<file path="config.mk">
export PLATFORM = asap7
export DESIGN_NAME = mac_accum
export DESIGN_NICKNAME = d
export VERILOG_FILES = /design/src/rtl/mac_accum_pkg.sv /design/src/rtl/mac_accum_sat_relu.sv /design/src/rtl/mac_accum.sv
export SDC_FILE = /design/constraint.sdc
export NUM_CORES = 1
export LEC_CHECK = 0
export ABC_CLOCK_PERIOD_IN_PS = 383
export BUFFER_PORTS_ARGS = -buffer_cell BUFx2_ASAP7_75t_R
export CORE_ASPECT_RATIO = 1.2
export CORE_UTILIZATION = 40
export CORNER = BC
export CTS_CLUSTER_DIAMETER = 50
export DETAILED_ROUTE_END_ITERATION = 10
export SKIP_CTS_REPAIR_TIMING = 1
export SLEW_MARGIN = 20
export SYNTH_ARGS = -nofsm -noshare
export SYNTH_HDL_FRONTEND = slang
export SYNTH_SLANG_ARGS = --single-unit
</file>
<file path="constraint.sdc">
# times in ps, capacitances in fF
create_clock -name clk -period 383 [get_ports clk]
set_clock_uncertainty 10 [all_clocks]
set_input_delay 57.45 -clock clk [delete_from_list [all_inputs] [get_ports clk]]
set_output_delay 57.45 -clock clk [all_outputs]
set_load 1 [all_outputs]
</file>
<file path="src/rtl/mac_accum_pkg.sv">
// Shared definitions for the MAC accumulator and its post-processing stages.
// Includes the state encoding and the saturation limits derived from a data width.
package mac_accum_pkg;

    typedef enum logic [1:0] {
        MACC_IDLE  = 2'd0,
        MACC_ACCUM = 2'd1,
        MACC_OUT   = 2'd2
    } macc_state_t;

    localparam int unsigned MACC_DATA_WID = 16;
    localparam int unsigned MACC_GUARD_B  = 8;
    localparam int unsigned MACC_LEN_B    = 8;

    // Signed saturation bounds for a w-bit result, usable in constant expressions.
    function automatic longint sat_max_of(input int unsigned w);
        return (longint'(1) << (w - 1)) - 1;
    endfunction

    function automatic longint sat_min_of(input int unsigned w);
        return -(longint'(1) << (w - 1));
    endfunction

endpackage

</file>
<file path="src/rtl/mac_accum_sat_relu.sv">
// Combinational post-processing: saturate a guarded accumulator value to
// DATA_WID bits, then optionally clamp negative results to zero.
module sat_relu
    import mac_accum_pkg::*;
#(
    parameter int unsigned DATA_WID = MACC_DATA_WID,
    parameter int unsigned GUARD_B  = MACC_GUARD_B
) (
    input  logic signed [DATA_WID+GUARD_B-1:0] acc_in,
    input  logic                               relu_en,
    output logic        [DATA_WID-1:0]         result
);

    localparam int unsigned ACC_W = DATA_WID + GUARD_B;
    localparam logic signed [ACC_W-1:0] SAT_HI = ACC_W'(sat_max_of(DATA_WID));
    localparam logic signed [ACC_W-1:0] SAT_LO = ACC_W'(sat_min_of(DATA_WID));

    logic [DATA_WID-1:0] sat_val;

    always_comb begin
        sat_val = acc_in[DATA_WID-1:0];
        if (acc_in > SAT_HI) begin
            sat_val = SAT_HI[DATA_WID-1:0];
        end else if (acc_in < SAT_LO) begin
            sat_val = SAT_LO[DATA_WID-1:0];
        end
    end

    always_comb begin
        result = sat_val;
        if (relu_en && sat_val[DATA_WID-1]) begin
            result = '0;
        end
    end

endmodule

</file>
<file path="src/rtl/mac_accum.sv">
// Dot-product accumulator: sums len signed products onto a bias in a guarded
// accumulator, then saturates / ReLUs and presents the result on valid/ready.
module mac_accum
    import mac_accum_pkg::*;
#(
    parameter int unsigned DATA_WID = MACC_DATA_WID,
    parameter int unsigned GUARD_B  = MACC_GUARD_B,
    parameter int unsigned LEN_B    = MACC_LEN_B
) (
    input  logic                       clk,
    input  logic                       reset,
    input  logic                       start,
    input  logic        [LEN_B-1:0]    len,
    input  logic signed [DATA_WID-1:0] bias,
    input  logic                       relu_en,
    input  logic                       in_valid,
    input  logic signed [DATA_WID-1:0] in_data,
    output logic                       in_ready,
    output logic                       out_valid,
    output logic        [DATA_WID-1:0] out_data,
    input  logic                       out_ready,
    output logic                       busy
);

    localparam int unsigned ACC_W = DATA_WID + GUARD_B;

    macc_state_t state, state_nxt;

    logic signed [ACC_W-1:0]    acc;
    logic        [LEN_B-1:0]    cnt;
    logic                       relu_q;

    logic signed [ACC_W-1:0]    bias_ext;
    logic signed [ACC_W-1:0]    data_ext;
    logic signed [ACC_W-1:0]    sum;
    logic signed [ACC_W-1:0]    sat_in;
    logic                       sat_relu_en;
    logic        [DATA_WID-1:0] post;
    logic                       take;
    logic                       last;

    assign bias_ext = {{GUARD_B{bias[DATA_WID-1]}}, bias};
    assign data_ext = {{GUARD_B{in_data[DATA_WID-1]}}, in_data};
    assign sum      = acc + data_ext;
    assign take     = (state == MACC_ACCUM) && in_valid;
    assign last     = take && (cnt == LEN_B'(1));

    // One post-processing instance serves both the len==0 path (bias with the
    // incoming relu_en, not yet latched) and the final-product path.
    always_comb begin
        sat_in      = sum;
        sat_relu_en = relu_q;
        if (state == MACC_IDLE) begin
            sat_in      = bias_ext;
            sat_relu_en = relu_en;
        end
    end

    sat_relu #(
        .DATA_WID (DATA_WID),
        .GUARD_B  (GUARD_B)
    ) u_sat_relu (
        .acc_in  (sat_in),
        .relu_en (sat_relu_en),
        .result  (post)
    );

    always_ff @(posedge clk) begin
        if (reset) begin
            state <= MACC_IDLE;
        end else begin
            state <= state_nxt;
        end
    end

    always_comb begin
        state_nxt = state;
        case (state)
            MACC_IDLE: begin
                if (start) begin
                    state_nxt = (len == '0) ? MACC_OUT : MACC_ACCUM;
                end
            end
            MACC_ACCUM: begin
                if (last) begin
                    state_nxt = MACC_OUT;
                end
            end
            MACC_OUT: begin
                if (out_ready) begin
                    state_nxt = MACC_IDLE;
                end
            end
            default: state_nxt = MACC_IDLE;
        endcase
    end

    always_ff @(posedge clk) begin
        if (reset) begin
            acc      <= '0;
            cnt      <= '0;
            relu_q   <= 1'b0;
            out_data <= '0;
        end else begin
            case (state)
                MACC_IDLE: begin
                    if (start) begin
                        acc    <= bias_ext;
                        cnt    <= len;
                        relu_q <= relu_en;
                        if (len == '0) begin
                            out_data <= post;
                        end
                    end
                end
                MACC_ACCUM: begin
                    if (take) begin
                        acc <= sum;
                        cnt <= cnt - LEN_B'(1);
                        if (last) begin
                            out_data <= post;
                        end
                    end
                end
                default: ;
            endcase
        end
    end

    assign in_ready  = (state == MACC_ACCUM);
    assign out_valid = (state == MACC_OUT);
    assign busy      = (state != MACC_IDLE);

endmodule

</file>
<file path="asap7_excerpts/config.mk">
# Some lines of asap7/config.mk
# The design's config.mk overrides what is set with ?=.
export DONT_USE_CELLS          = *x1p*_ASAP7* *xp*_ASAP7*
export DONT_USE_CELLS          += SDF* ICG*
export PLACE_DENSITY ?= 0.60
export MIN_ROUTING_LAYER       ?= M2
export MIN_CLK_ROUTING_LAYER   ?= M4
export MAX_ROUTING_LAYER       ?= M7
</file>
<file path="asap7_excerpts/tech.lef">
# Some lines of asap7/lef/asap7_tech_1x_201209.lef
LAYER M1
  TYPE ROUTING ;
  DIRECTION VERTICAL ;
  PITCH 0.036 ;
  WIDTH 0.018 ;
END M1
LAYER M2
  TYPE ROUTING ;
  DIRECTION HORIZONTAL ;
  WIDTH 0.018 ;
  PITCH 0.045 0.036 ;
END M2
LAYER M3
  TYPE ROUTING ;
  DIRECTION VERTICAL ;
  PITCH 0.036 ;
  WIDTH 0.018 ;
END M3
LAYER M4
  TYPE ROUTING ;
  DIRECTION HORIZONTAL ;
  PITCH 0.048 ;
  WIDTH 0.024 ;
END M4
LAYER M5
  TYPE ROUTING ;
  DIRECTION VERTICAL ;
  PITCH 0.048 ;
  WIDTH 0.024 ;
END M5
LAYER M6
  TYPE ROUTING ;
  DIRECTION HORIZONTAL ;
  PITCH 0.064 ;
  WIDTH 0.032 ;
END M6
LAYER M7
  TYPE ROUTING ;
  DIRECTION VERTICAL ;
  PITCH 0.064 ;
  WIDTH 0.032 ;
  TYPE ROUTING ;
  DIRECTION VERTICAL ;
END M7
# Some lines of asap7/lef/asap7sc7p5t_28_R_1x_220121a.lef
SITE asap7sc7p5t
  CLASS CORE ;
  SIZE 0.054 BY 0.270 ;
END asap7sc7p5t
</file>
<file path="asap7_excerpts/setRC.tcl">
# Some lines of asap7/setRC.tcl
# kohm/um and fF/um, for estimates until the routed wires are extracted.
set_layer_rc -layer M2 -resistance 4.62311E-02 -capacitance 1.84542E-01
set_layer_rc -layer M3 -resistance 3.63251E-02 -capacitance 1.53955E-01
set_layer_rc -layer M4 -resistance 2.03083E-02 -capacitance 1.89434E-01
set_layer_rc -layer M5 -resistance 1.93005E-02 -capacitance 1.71593E-01
set_layer_rc -layer M6 -resistance 1.18619E-02 -capacitance 1.76146E-01
set_layer_rc -layer M7 -resistance 1.25311E-02 -capacitance 1.47030E-01
set_wire_rc -signal -resistance 3.23151E-02 -capacitance 1.73323E-01
set_wire_rc -clock -resistance 5.13971E-02 -capacitance 1.44549E-01
</file>
<file path="asap7_excerpts/cells.lib">
/* An excerpt, not the whole library; the values are those that the flow read. Cells: for some kinds
   of gate, the type with the most instances after synthesis of the first run. Some cells of the
   worst setup path after synthesis of the first run are included. Delay tables are given for some
   arcs of that path. Where several tables fit an arc's edges, the slowest sets its delay; tables
   that set no delay on this path are left out. The other tables are samples, cut to their first
   index points. Units and nominal conditions, the same in each file, are given once. Everything
   else is left out. */
/* asap7/lib/NLDM/asap7sc7p5t_AO_RVT_FF_nldm_211120.lib.gz */
library (asap7sc7p5t_AO_RVT_FF_nldm_211120) {
  delay_model : table_lookup;
  capacitive_load_unit (1,ff);
  leakage_power_unit : "1pW";
  time_unit : "1ps";
  voltage_unit : "1V";
  nom_temperature : 0;
  nom_voltage : 0.77;
  operating_conditions (PVT_0P77V_0C) {
    process : 1;
    temperature : 0;
    voltage : 0.77;
  }
  lu_table_template (delay_template_7x7_x1) {
    variable_1 : input_net_transition;
    variable_2 : total_output_net_capacitance;
  }
  cell (AO21x1_ASAP7_75t_R) {
    area : 0.08748;
    leakage_power () {
      value : 82.0151;
    }
    pin (Y) {
      direction : output;
      function : "(A1 * A2) + (B)";
    }
    pin (A1) {
      direction : input;
      capacitance : 0.620008;
      rise_capacitance : 0.620008;
      fall_capacitance : 0.611597;
    }
    pin (A2) {
      direction : input;
      capacitance : 0.634173;
      rise_capacitance : 0.634173;
      fall_capacitance : 0.634001;
    }
    pin (B) {
      direction : input;
      capacitance : 0.634463;
      rise_capacitance : 0.626818;
      fall_capacitance : 0.634463;
    }
  }
  cell (AO221x1_ASAP7_75t_R) {
    area : 0.1458;
    pin (Y) {
      direction : output;
      function : "(A1 * A2) + (B1 * B2) + (C)";
      timing () {
        related_pin : "B1";
        timing_sense : positive_unate;
        timing_type : combinational;
        when : "(A1 * !A2 * B2 * !C)";
        cell_fall (delay_template_7x7_x1) {
          index_1 ("5, 10, 20, 40, 80, 160, 320");
          index_2 ("0.72, 1.44, 2.88, 5.76, 11.52, 23.04, 46.08");
          values ( \
            "18.9433, 21.4987, 25.7485, 33.1131, 46.804, 73.5216, 126.769", \
            "20.1739, 22.728, 26.9718, 34.3538, 48.0323, 74.7578, 128.008", \
            "22.983, 25.516, 29.7602, 37.0739, 50.7698, 77.4887, 130.735", \
            "27.4806, 30.0588, 34.447, 41.9066, 55.4943, 82.2339, 135.474", \
            "33.7214, 36.3988, 40.7846, 48.3255, 62.1979, 89.0992, 142.342", \
            "42.3718, 45.2778, 49.8501, 57.498, 71.3499, 98.2934, 151.897", \
            "54.7402, 57.9834, 62.9712, 70.942, 84.9556, 111.766, 165.173" \
          );
        }
      }
    }
    pin (A1) {
      direction : input;
      capacitance : 0.524398;
      rise_capacitance : 0.51688;
      fall_capacitance : 0.524398;
    }
    pin (A2) {
      direction : input;
      capacitance : 0.490212;
      rise_capacitance : 0.487368;
      fall_capacitance : 0.490212;
    }
    pin (B1) {
      direction : input;
      capacitance : 0.570435;
      rise_capacitance : 0.570421;
      fall_capacitance : 0.570435;
    }
    pin (B2) {
      direction : input;
      capacitance : 0.537586;
      rise_capacitance : 0.537586;
      fall_capacitance : 0.532511;
    }
    pin (C) {
      direction : input;
      capacitance : 0.534412;
      rise_capacitance : 0.526688;
      fall_capacitance : 0.534412;
    }
  }
}
/* asap7/lib/NLDM/asap7sc7p5t_INVBUF_RVT_FF_nldm_220122.lib.gz */
library (asap7sc7p5t_INVBUF_RVT_FF_nldm_211120) {
  cell (INVx1_ASAP7_75t_R) {
    area : 0.04374;
    leakage_power () {
      value : 32.6162;
    }
    pin (Y) {
      direction : output;
      function : "!A";
    }
    pin (A) {
      direction : input;
      capacitance : 0.683716;
      rise_capacitance : 0.683678;
      fall_capacitance : 0.683716;
    }
  }
}
/* asap7/lib/NLDM/asap7sc7p5t_OA_RVT_FF_nldm_211120.lib.gz */
library (asap7sc7p5t_OA_RVT_FF_nldm_211120) {
  lu_table_template (delay_template_7x7_x1) {
    variable_1 : input_net_transition;
    variable_2 : total_output_net_capacitance;
  }
  cell (OA211x2_ASAP7_75t_R) {
    area : 0.11664;
    leakage_power () {
      value : 109.87;
    }
    pin (Y) {
      direction : output;
      function : "(A1 * B * C) + (A2 * B * C)";
      timing () {
        related_pin : "B";
        timing_sense : positive_unate;
        timing_type : combinational;
        when : "(A1 * A2 * C)";
        cell_fall (delay_template_7x7_x1) {
          index_1 ("5, 10, 20, 40, 80, 160, 320");
          index_2 ("1.44, 2.88, 5.76, 11.52, 23.04, 46.08, 92.16");
          values ( \
            "25.5709, 28.4498, 33.0229, 40.6906, 54.6497, 81.6411, 135.344", \
            "27.1545, 30.0301, 34.6137, 42.2793, 56.2518, 83.2508, 136.919", \
            "30.2822, 33.1619, 37.7473, 45.4664, 59.4371, 86.4662, 140.152", \
            "37.2423, 40.0897, 44.6696, 52.339, 66.1468, 93.1346, 146.809", \
            "48.6831, 51.7503, 56.5542, 64.3494, 78.3568, 105.297, 158.872", \
            "65.2794, 68.6959, 73.9071, 82.1731, 96.3258, 123.216, 176.919", \
            "90.0987, 93.9446, 99.7867, 108.586, 123.282, 150.49, 204.032" \
          );
        }
      }
    }
    pin (A1) {
      direction : input;
      capacitance : 0.541166;
      rise_capacitance : 0.536639;
      fall_capacitance : 0.541166;
    }
    pin (A2) {
      direction : input;
      capacitance : 0.570419;
      rise_capacitance : 0.570067;
      fall_capacitance : 0.570419;
    }
    pin (B) {
      direction : input;
      capacitance : 0.437017;
      rise_capacitance : 0.437017;
      fall_capacitance : 0.430291;
    }
    pin (C) {
      direction : input;
      capacitance : 0.447261;
      rise_capacitance : 0.447261;
      fall_capacitance : 0.439142;
    }
  }
}
/* asap7/lib/NLDM/asap7sc7p5t_SIMPLE_RVT_FF_nldm_211120.lib.gz */
library (asap7sc7p5t_SIMPLE_RVT_FF_nldm_250407) {
  lu_table_template (delay_template_7x7) {
    variable_1 : input_net_transition;
    variable_2 : total_output_net_capacitance;
  }
  cell (OR4x1_ASAP7_75t_R) {
    area : 0.10206;
    pin (Y) {
      direction : output;
      function : "(A) + (B) + (C) + (D)";
      timing () {
        related_pin : "A";
        timing_sense : positive_unate;
        timing_type : combinational;
        cell_fall (delay_template_7x7) {
          index_1 ("5, 10, 20, 40, 80, 160, 320");
          index_2 ("0.72, 1.44, 2.88, 5.76, 11.52, 23.04, 46.08");
          values ( \
            "21.6998, 24.5747, 29.284, 37.2037, 51.3206, 78.2612, 131.569", \
            "22.7491, 25.6279, 30.3266, 38.2458, 52.3677, 79.3021, 132.608", \
            "25.4538, 28.3186, 33.0125, 40.9382, 55.0602, 81.9959, 135.314", \
            "30.3312, 33.297, 38.0753, 46.0905, 60.2347, 87.1943, 140.498", \
            "37.6556, 40.5978, 45.3613, 53.4889, 67.9403, 95.1434, 148.431", \
            "48.9856, 52.0806, 56.9736, 65.1252, 79.5009, 106.748, 160.398", \
            "67.2928, 70.6477, 75.931, 84.2752, 98.6505, 125.812, 179.486" \
          );
        }
      }
    }
    pin (A) {
      direction : input;
      capacitance : 0.65693;
      rise_capacitance : 0.65693;
      fall_capacitance : 0.65538;
    }
    pin (B) {
      direction : input;
      capacitance : 0.613645;
      rise_capacitance : 0.602144;
      fall_capacitance : 0.613645;
    }
    pin (C) {
      direction : input;
      capacitance : 0.612334;
      rise_capacitance : 0.599666;
      fall_capacitance : 0.612334;
    }
    pin (D) {
      direction : input;
      capacitance : 0.630443;
      rise_capacitance : 0.61667;
      fall_capacitance : 0.630443;
    }
  }
}
/* asap7/lib/NLDM/asap7sc7p5t_SEQ_RVT_FF_nldm_220123.lib */
library (asap7sc7p5t_SEQ_RVT_FF_nldm_220123) {
  power_lut_template (passive_power_template_7x1) {
    variable_1 : input_transition_time;
  }
  cell (DFFHQNx1_ASAP7_75t_R) {
    area : 0.2916;
    leakage_power () {
      value : 150.698;
    }
    pin (QN) {
      direction : output;
      function : "IQN";
    }
    pin (CLK) {
      direction : input;
      capacitance : 0.52201;
      rise_capacitance : 0.517449;
      fall_capacitance : 0.52201;
      internal_power () {
        when : "(!D * !QN)";
        fall_power (passive_power_template_7x1) {
          index_1 ("5, 10");
          values ( \
            "0.729938, 0.724046" \
          );
        }
      }
    }
    pin (D) {
      direction : input;
      capacitance : 0.62135;
      rise_capacitance : 0.62135;
      fall_capacitance : 0.619256;
    }
    ff (IQN,IQNN) {
      clocked_on : "CLK";
      next_state : "!D";
    }
  }
}
</file>
### Word level (Yosys, flattened, before mapping)

Cells that the tools add are included.
Widths: inputs -> output; s select.

| operators by class | value |
|---|---|
| muxes and demuxes | 21 |
| order comparisons | 2 |
| equal/unequal tests | 8 |
| add/sub/neg operators | 2 |
| reduce and logical (&&, ||, !) cells | 11 |

Operator list:

| cell | number |
|---|---|
| $mux 16 | 7 |
| $mux 24 | 3 |
| $pmux 24 s2 | 1 |
| $pmux 16 s2 | 1 |
| $add 24x16->24 | 1 |
| $gt 24x16->1 const B | 1 |
| $lt 24x16->1 const B | 1 |
| $mux 8 | 2 |
| $pmux 8 s2 | 1 |
| $eq 8x1->1 const B | 1 |
| $logic_not 8->1 | 1 |
| $mux 2 | 4 |
| $ne 2x1->1 const B | 4 |
| $sub 8x1->8 const B | 1 |
| $pmux 2 s3 | 1 |
| $reduce_and 3->1 | 2 |
| $reduce_and 5->1 | 1 |
| $reduce_bool 2->1 | 2 |
| $logic_and 1x1->1 | 3 |
| $eq 2x1->1 const B | 1 |
| $eq 2x2->1 const B | 1 |
| $logic_not 2->1 | 1 |
| $ne 2x2->1 const B | 1 |
| $reduce_and 2->1 | 1 |
| $mux 1 | 1 |

| storage, ports and cells | value |
|---|---|
| output and inout port bits | 19 |
| register bits after elaboration | 51 |
| logic and storage cells | 49 |
| bits of input ports | 46 |

### Longest topological paths before layout

Gate-level depths: netlist of the first run.

| depth | value |
|---|---|
| word-level depth | 10 |
| depth in mapped cells | 15 |
| gate-level depth less buffers | 14 |

### Cells and area by module

Synthesis of the first run repeated with hierarchy kept, for this count alone.

| second synthesis, totals | value |
|---|---|
| cells, all modules | 591 |
| area, all modules | 69.911 um^2 |

By module, submodules not included:

| module | cells an instance | area each (um^2) | seq. area each (um^2) | instances |
|---|---|---|---|---|
| mac_accum | 549 | 65.027 | 14.872 | 1 |
| sat_relu | 42 | 4.884 | 0.000 | 1 |

### Worst setup path before layout of the first run

OpenSTA, ideal clock, no wires.

| path | value |
|---|---|
| kind | input to register |
| start | in in_data[0] |
| end | reg out_data[0] |
| setup slack | 16.8 ps |
| setup time | 10.1 ps |
| buffers on the path | 1 |
| stages on the path | 14 |
| arrival time | 346.1 ps |
| data required time | 362.9 ps |
| cells stage by stage | AND2x2 FAx1 INVx1 MAJx2 MAJx2 AO21x1 AO221x1 AO21x1 XNOR2x2 OR4x1 OR3x2 BUFx6f AO221x1 OA211x2 |

| between the ends | value |
|---|---|
| longest elaborated chain between the ends | 10 |
| elaborated cells on any way between the ends | 13 |
| those cells by class | add/sub: 1; order compare: 2; mux: 9; reduce/logical: 1 |

RTL lines:

| what | RTL line | source |
|---|---|---|
| start, declared | mac_accum.sv:17 | `input logic signed [DATA_WID-1:0] in_data,` |
| $add 24x16->24 * | mac_accum.sv:44 | `assign sum = acc + data_ext;` |
| $mux 24 * | mac_accum.sv:53 | `if (state == MACC_IDLE) begin` |
| $lt 24x16->1 | mac_accum_sat_relu.sv:24 | `end else if (acc_in < SAT_LO) begin` |
| $mux 16 | mac_accum_sat_relu.sv:24 |  |
| $mux 16 * | mac_accum_sat_relu.sv:22 | `if (acc_in > SAT_HI) begin` |
| $logic_and 1x1->1 | mac_accum_sat_relu.sv:31 | `if (relu_en && sat_val[DATA_WID-1]) begin` |
| $mux 16 * | mac_accum_sat_relu.sv:31 |  |
| $mux 16 (on tied branches) | mac_accum.sv:120, mac_accum.sv:111 |  |
| $mux 16 (on tied branches) | mac_accum.sv:117, mac_accum.sv:107 |  |
| $pmux 16 s2 * | mac_accum.sv:105 | `case (state)` |
| end signal, assigned | mac_accum.sv:112 | `out_data <= post;` |
| end signal, assigned | mac_accum.sv:121 | `out_data <= post;` |
| end, declared | mac_accum.sv:20 | `output logic [DATA_WID-1:0] out_data,` |

Every way passes the cells marked *; elsewhere a longest branch is shown, timed or not. The select of a mux whose other input is x is not followed.
A chain may end at the register's enable or synchronous reset.

### Final worst setup path of the first run

| path | value |
|---|---|
| start | reg acc[0] |
| end | reg out_data[4] |

| between the ends | value |
|---|---|
| longest elaborated chain between the ends | 10 |
| elaborated cells on any way between the ends | 13 |
| those cells by class | add/sub: 1; order compare: 2; mux: 9; reduce/logical: 1 |

RTL lines:

| what | RTL line | source |
|---|---|---|
| start, declared | mac_accum.sv:29 | `logic signed [ACC_W-1:0] acc;` |
| start signal, assigned | mac_accum.sv:108 | `acc <= bias_ext;` |
| start signal, assigned | mac_accum.sv:118 | `acc <= sum;` |
| $add 24x16->24 * | mac_accum.sv:44 |  |
| $mux 24 * | mac_accum.sv:53 |  |
| $lt 24x16->1 | mac_accum_sat_relu.sv:24 |  |
| $mux 16 | mac_accum_sat_relu.sv:24 |  |
| $mux 16 * | mac_accum_sat_relu.sv:22 |  |
| $logic_and 1x1->1 | mac_accum_sat_relu.sv:31 |  |
| $mux 16 * | mac_accum_sat_relu.sv:31 |  |
| $mux 16 (on tied branches) | mac_accum.sv:120, mac_accum.sv:111 |  |
| $mux 16 (on tied branches) | mac_accum.sv:117, mac_accum.sv:107 |  |
| $pmux 16 s2 * | mac_accum.sv:105 |  |

Marks and branches as above.

### Cells and area after synthesis of the first run, for the excerpt's cell types

Cells by type:

| cell type | number | area of all instances (um^2) |
|---|---|---|
| AO21x1 | 60 | 5.249 |
| INVx1 | 58 | 2.537 |
| DFFHQNx1 | 51 | 14.872 |
| OA211x2 | 42 | 4.899 |
| AO221x1 | 26 | 3.791 |
| OR4x1 | 6 | 0.612 |
| types not in the excerpt (45) | 324 | 35.765 |
| all cells | 567 | 67.724 |

### Cell delays on the worst setup path before layout of the first run

OpenSTA, ideal clock, no wires.

| launch | value |
|---|---|
| kind | input to register |
| arrival at the input port | 57.4 ps |

Arcs:

| cell type | arc | transitions | input transition (ps) | fanout | load (fF) | arc delay (ps) |
|---|---|---|---|---|---|---|
| AND2x2 | B -> Y | fall -> fall | 0.0 | 2 | 2.74 | 14.3 |
| FAx1 | CI -> CON | fall -> rise | 10.4 | 2 | 1.70 | 20.3 |
| INVx1 | A -> Y | rise -> fall | 34.9 | 1 | 1.08 | 10.6 |
| MAJx2 | C -> Y | fall -> fall | 13.0 | 1 | 1.08 | 20.9 |
| MAJx2 | C -> Y | fall -> fall | 7.9 | 3 | 2.79 | 22.7 |
| AO21x1 | A1 -> Y | fall -> fall | 12.2 | 2 | 1.65 | 19.1 |
| AO221x1 | B1 -> Y | fall -> fall | 11.6 | 3 | 2.60 | 26.6 |
| AO21x1 | A1 -> Y | fall -> fall | 17.8 | 1 | 1.08 | 19.1 |
| XNOR2x2 | A -> Y | fall -> fall | 9.1 | 3 | 2.24 | 21.6 |
| OR4x1 | A -> Y | fall -> fall | 10.6 | 1 | 0.61 | 22.5 |
| OR3x2 | B -> Y | fall -> fall | 9.4 | 6 | 3.78 | 29.2 |
| BUFx6f | A -> Y | fall -> fall | 16.1 | 10 | 4.94 | 16.4 |
| AO221x1 | A2 -> Y | fall -> fall | 7.8 | 1 | 0.43 | 20.7 |
| OA211x2 | B -> Y | fall -> fall | 7.4 | 1 | 0.62 | 24.7 |

| at the end point | value |
|---|---|
| arrival time | 346.1 ps |
| data required time | 362.9 ps |
| setup slack | 16.8 ps |

==> flow_metrics.py, run 1 <==
metrics = {
    "clock_tree": {
        "cts_buffers": 5,
        "clock_tree_from_tritoncts": "done",
        "worst_setup_hold_path_clk_slew_ps": 23,
        "cts.root.buffer_cell": "BUFx4",
        "clk-insertion-delay-late_ps": 47,
        "cts_max_path_buffers": 2,
        "clkSinkCount": 51,
        "cts_htree_levels": 2,
    },
    "setup_path": {
        "slowest_delay_ps": 46,
        "cp_launch_type": "flop",
        "worst_path_dominant_cell_family": "compound AO/OA/AOI/OAI gates",
        "path_cells": "INVx1 -> AND2x2 -> FAx1 -> INVx1 -> MAJx2 -> MAJx2 -> AO21x1 -> AO221x1 -> AO21x1 -> XNOR2x2 -> AND5x1 -> AO21x2 -> AO221x1 -> OA211x2",
        "worst-r2r-cell-count": 14,
        "setup.worst_path.end_class": "flop",
        "cp.buffers_inverters": 2,
        "criticalPathCategory": "flop to flop",
        "slowest_stage": "DFFHQNx1",
        "timing.reg2reg.setup_slack_ps": 12,
        "rr_endpoint": "out_data[4]",
        "critical_path.reg2reg.startpoint": "acc[0]",
        "required_ps": 411,
        "worst-endpoint-arrival_ps": 399,
        "worst-path-max-fanout": 15,
    },
    "synthesis": {
        "asyncSetResetFlopFracSynth_pct": 0,
        "seq_total_area_yosys_pct": 21.96,
        "synth_top_flop_cell": "DFFHQNx1",
        "synth.cell_area_um2": 67.72,
        "synthDominantAreaCellType": "DFFHQNx1",
        "synth_fp_nets": 614,
        "yosys.cell_count.top_type": "AO21x1",
        "synthesis.area_per_instance_um2": 0.1194,
        "netlist.area_leader.share_pct": 21.96,
        "netlist_top_cells_area": "DFFHQNx1 22%, AO21x1 7.8%, XNOR2x2 7.3%, OA211x2 7.2%, AO221x1 5.6%",
        "post_synth_most_frequent_cells": "60 x AO21x1, 58 x INVx1, 51 x DFFHQNx1",
        "post_synth_inst_count": 567,
        "yosys.cell_types.count": 51,
        "ys_warn_count": 1,
        "synth-seq-cells": 51,
    },
    "floorplan": {
        "fp_rows": 52,
        "ios": 65,
        "fp.dieW_um": 13.88,
        "placeableCoreArea_um2": 166.0,
        "fp.dieH_um": 16.25,
        "die_area_um2": 225.6,
        "initial_core_util_pct": 40.79,
    },
    "drt": {
        "wl_m2_um": 611,
        "avgViaCountPerCell": 7.530,
        "drc": 0,
        "vias": 5497,
        "m3WireLength_um": 903,
        "final_routed_wire_length_divided_by_cell_count_um": 2.307,
        "routed_wirelength_um": 1684,
        "drt_first_pass_iters": 4,
        "maxUsedRoutingLayer": "M5",
        "wl_m4_um": 128,
        "route.antenna.remaining_nets": 0,
        "detailedRoute.firstIterationViolations": 143,
    },
    "power": {
        "power_frac_seq_pct": 25.9,
        "cellInternalPower_mw": 0.7359,
        "max-vdd-ir-drop_mv": 3.274,
        "power.share.combinational_pct": 61.8,
        "power.share.clock_pct": 12.3,
        "design_power_total_mw": 1.219,
        "total_switching_power_mw": 0.4829,
        "power.density_cell_area_nw_per_um2": 16150,
        "p_sw_share_pct": 39.62,
        "p_leak_nw": 48.52,
    },
    "min_path": {
        "worst_min_delay_path_endpoint": "cnt[7]",
        "worstHoldPathCells": 4,
        "hp-class": "primary input to flop",
        "min-delay-start": "len[7]",
    },
    "placement": {
        "buffer_ports.inserted": 64,
        "globalplace.congestion": 0.5643,
        "detailedPlacementHpwl_um": 1289,
    },
    "timing": {
        "grt_setup_unrepaired": "no",
        "hold-worst-slack_ps": 24.60,
        "finalSetupViolations": 0,
        "tightest_slew_ps": 122.6,
        "period_share_pct": 96.87,
        "maximum_clock_frequency_mhz": 2695,
        "timing.final.crit_period_ps": 371.0,
        "slew_violations": 0,
        "max-slew-margin-rel_pct": 61.70,
        "finalHoldViolCount": 0,
    },
    "global_route": {
        "wire_length_of_the_first_global_routing_pass_um": 2612,
        "gr-usage-all-layers_pct": 9.004,
        "largest_net_degree_at_the_start_of_global_routing": 31,
        "overflow": 0,
        "grt_pass1_vias": 5193,
    },
    "run_status": {
        "status": "completed",
    },
    "final_layout": {
        "area.sequential_um2": 14.87,
        "num_antenna_cells": 0,
        "syn2layout_area_growth_pct": 11.43,
        "multiInputGateArea_um2": 47.20,
        "drive_gt1_share_pct": 44.09,
        "nets": 672,
        "fillCellCount": 895,
    },
    "flow_run": {
        "maxCapViolCount": 0,
    },
}
-- per-stage QoR --
stage | instances | instance area [µm²] | setup TNS [ps] | utilization (%) | setup WS [ps]
floorplan | 567 | 67.72 | 0 | - | 16.83
global placement | 722 | 74.30 | -0.3501 | 44.75 | -0.3501
detailed placement | 722 | 74.30 | -3.668 | 44.75 | -2.444
CTS | 730 | 75.47 | 0 | 45.45 | 12.69
global route | 730 | 75.47 | 0 | 45.45 | 0.7120
finish | 730 | 75.47 | 0 | 45.45 | 11.98
-- routing by layer --
layer	global-route usage, %	vias to the layer above
M7	0	-
M6	0	0
M5	1.955	0
M4	2.242	40
M3	20.41	294
M2	18.60	3013
M1	-	2150
-- placed cells by master (no fill, tap or decap), types with 3 or more instances in the layout --
master    instances
OR3x1            12
NOR3x1            3
INVx2             3
NAND2x1          27
AND5x1            4
MAJx2             5
BUFx3            20
AO21x1           60
AO32x1            6
OR2x4             3
OA21x2           22
OR4x1             6
AOI21x1           8
BUFx4             5
OAI21x1           4
AND4x1            5
XOR2x2           11
NOR2x1           33
OA211x2          42
XNOR2x2          31
AOI211x1          6
AND2x2           42
AO22x1            6
DFFHQNx1         51
AO221x1          26
AND3x1           26
OR2x2             6
INVx1            58
BUFx2            64
-- kinds of logic after synthesis --
group,Yosys count,synth area share [%]
adder cells (fa/ha/maj),6,1.270
AO/OA/AOI/OAI,197,33.97
buffers and inverters,95,8.353
XOR/XNOR,42,9.946
flip-flops,51,21.96
AND/OR/NAND/NOR,176,24.50
-- registers in the layout, indices dropped and copies added, names as in the netlist --
name / cells
acc: 24
state: 2
cnt: 8
out_data: 16
relu_q: 1
-- worst max path at each step --
stage               start           to  cells past startpoint
2_1_floorplan  in_data[0]  out_data[0]                     14
3_3_place_gp   in_data[0]  out_data[4]                     14
3_5_place_dp   in_data[0]  out_data[4]                     14
4_1_cts            acc[0]  out_data[4]                     14
5_1_grt            acc[0]  out_data[4]                     14
6_report           acc[0]  out_data[4]                     14
-- worst reg2reg max path: cells and delay by family, from the launching register on --
kind	cells	stage delay, ps
buf+inv	2	24
compound gates	6	146
flops	1	46
fa+ha+maj	3	64
simple gates	2	51
xor+xnor	1	23
-- power by group through the flow --
| stage | Sequential [mW] | Combinational [mW] | Clock [mW] |
|---|---|---|---|
| after global routing | 0.319 | 0.784 | 0.157 |
| final | 0.316 | 0.753 | 0.150 |
| after global placement | 0.324 | 0.746 | 0 |
| after detailed placement | 0.324 | 0.750 | 0 |
| after floorplan | 0.308 | 0.664 | 0 |
| after CTS | 0.316 | 0.752 | 0.152 |
-- area by class of cell --
| class | count | area share [%] |
|---|---|---|
| multi-input cells | 421 | 62.54 |
| flip-flops and latches | 51 | 19.71 |
| repair buffers | 84 | 8.501 |
| clock buffers | 7 | 1.410 |
| clock inverters | 1 | 0.1352 |
| inverters | 62 | 3.690 |
| well taps | 104 | 4.019 |
Note: power is estimated with default switching activity, not from simulation.
==> run 2: changes to the inputs <==
--- a/config.mk
+++ b/config.mk
@@ -12,6 +12,7 @@
 export CORNER = BC
 export CTS_CLUSTER_DIAMETER = 50
 export DETAILED_ROUTE_END_ITERATION = 10
+export REMOVE_ABC_BUFFERS = 1
 export SKIP_CTS_REPAIR_TIMING = 1
 export SLEW_MARGIN = 20
 export SYNTH_ARGS = -nofsm -noshare
==> flow_metrics.py, run 2 (synthesis results as in run 1) <==
metrics = {
    "run_status": {
        "status": "completed",
    },
    "final_layout": {
        "largest_register_ff_count": 24,
        "finalInstanceArea_um2": 75.83,
        "fillCellCount": 893,
        "drive_gt1_share_pct": 44.44,
        "finalCoreUtilization_pct": 45.67,
        "num_antenna_cells": 0,
        "syn2layout_area_growth_pct": 11.97,
        "registers.top_by_ff_count": "acc",
        "layout_commonest_cell": "BUFx2",
        "final_cell_mix": "64 x BUFx2, 60 x AO21x1, 58 x INVx1, 51 x DFFHQNx1",
        "reg_top3": "acc: 24 flops, out_data: 16 flops, cnt: 8 flops",
        "finalNonFillerCells": 734,
        "nets": 676,
    },
    "global_route": {
        "gr-usage-all-layers_pct": 8.948,
        "largest_net_degree_at_the_start_of_global_routing": 35,
        "wire_length_of_the_first_global_routing_pass_um": 2588,
        "overflow": 0,
        "grt_pass1_vias": 5187,
    },
    "clock_tree": {
        "cts_buffers": 5,
        "clkSinkCount": 51,
        "clk-insertion-delay-late_ps": 48,
        "clock_tree_from_tritoncts": "done",
        "cts_htree_levels": 2,
        "cts.root.buffer_cell": "BUFx4",
        "cts_max_path_buffers": 2,
        "worst_setup_hold_path_clk_slew_ps": 26,
    },
    "setup_path": {
        "setup.worst_path.end_class": "flop",
        "worst-path-max-fanout": 15,
        "required_ps": 419,
        "slowest_delay_ps": 42,
        "slowest_stage": "DFFHQNx1",
        "criticalPathCategory": "flop to flop",
        "path_cells": "INVx1 -> AND2x2 -> FAx1 -> INVx1 -> MAJx2 -> MAJx2 -> AO21x1 -> AO221x1 -> AO21x1 -> XNOR2x2 -> OR4x1 -> OR3x2 -> AO221x1 -> OA211x2",
        "worst-endpoint-arrival_ps": 408,
        "cp_launch_type": "flop",
    },
    "power": {
        "p_sw_share_pct": 40.87,
        "p_leak_nw": 48.85,
        "max-vdd-ir-drop_mv": 3.182,
        "power.share.combinational_pct": 63.3,
        "power.density_cell_area_nw_per_um2": 15810,
        "cellInternalPower_mw": 0.7089,
        "power_frac_seq_pct": 26.5,
        "total_switching_power_mw": 0.4900,
        "power.share.clock_pct": 10.2,
        "design_power_total_mw": 1.199,
    },
    "timing": {
        "maximum_clock_frequency_mhz": 2687,
        "tightest_slew_ps": 157.2,
        "hold-worst-slack_ps": 22.79,
        "tns_ps": 0,
        "finalSetupViolations": 0,
        "period_share_pct": 97.18,
        "setup_ws_ps": 10.80,
        "timing.final.crit_period_ps": 372.2,
        "finalHoldViolCount": 0,
        "max-slew-margin-rel_pct": 50.88,
        "grt_setup_unrepaired": "no",
        "slew_violations": 0,
    },
    "drt": {
        "route.antenna.remaining_nets": 0,
        "vias": 5421,
        "drc": 0,
        "drt_first_pass_iters": 4,
        "final_routed_wire_length_divided_by_cell_count_um": 2.266,
        "avgViaCountPerCell": 7.386,
        "detailedRoute.firstIterationViolations": 141,
        "routed_wirelength_um": 1663,
    },
    "flow_run": {
        "maxCapViolCount": 0,
    },
    "floorplan": {
        "die_area_um2": 225.6,
        "ios": 65,
        "fp.dieW_um": 13.88,
        "initial_core_util_pct": 40.79,
        "fp.dieH_um": 16.25,
        "placeableCoreArea_um2": 166.0,
        "fp_rows": 52,
    },
    "placement": {
        "detailedPlacementHpwl_um": 1277,
        "post-place-cells": 723,
        "buffer_ports.inserted": 64,
        "globalplace.congestion": 0.5402,
        "detailedPlace.worstSlack_ps": -6.623,
        "dpl-instance-area_um2": 74.45,
    },
    "min_path": {
        "hp-class": "primary input to flop",
    },
}
run 2: worst paths after layout:
| kind | from | end | slack [ps] | depth (start not counted) |
|---|---|---|---|---|
| max reg2reg | acc[0] | out_data[4] | 11 | 14 |
| max | acc[0] | out_data[4] | 11 | 14 |
| min reg2reg | cnt[7] | cnt[7] | 36 | 2 |
| min | len[7] | cnt[7] | 23 | 4 |
run 2: layer usage:
metal	GRT usage [%]	wire length [µm]
M7	0	0
M5	1.845	38
M6	0	0
M3	19.97	877
M2	18.88	614
M4	2.295	132
run 2: layout make-up:
type | count | area [µm²] | share of cell area (%)
multi-input cells | 421 | 47.20 | 62.24
flip-flops and latches | 51 | 14.87 | 19.61
repair buffers | 88 | 6.882 | 9.075
well taps | 104 | 3.033 | 3.999
inverters | 62 | 2.785 | 3.672
clock inverters | 3 | 0.5540 | 0.7306
clock buffers | 5 | 0.5103 | 0.6729
run 2: power groups by stage:
stage               clock network, mW  logic (mW)  registers, mW
global route                    0.130       0.791          0.321
global placement                    0       0.746          0.326
CTS                             0.124       0.752          0.318
finish                          0.122       0.759          0.317
floorplan                           0       0.617          0.323
detailed placement                  0       0.749          0.326
run 2: worst max-delay path: cells and delay by family (launching register included):
kind,cells,cell delay (ps)
XOR/XNOR,1,22
buffers and inverters,2,22
adder cells (fa/ha/maj),3,67
AND/OR/NAND/NOR,3,80
flip-flops,1,42
AO/OA/AOI/OAI,5,120
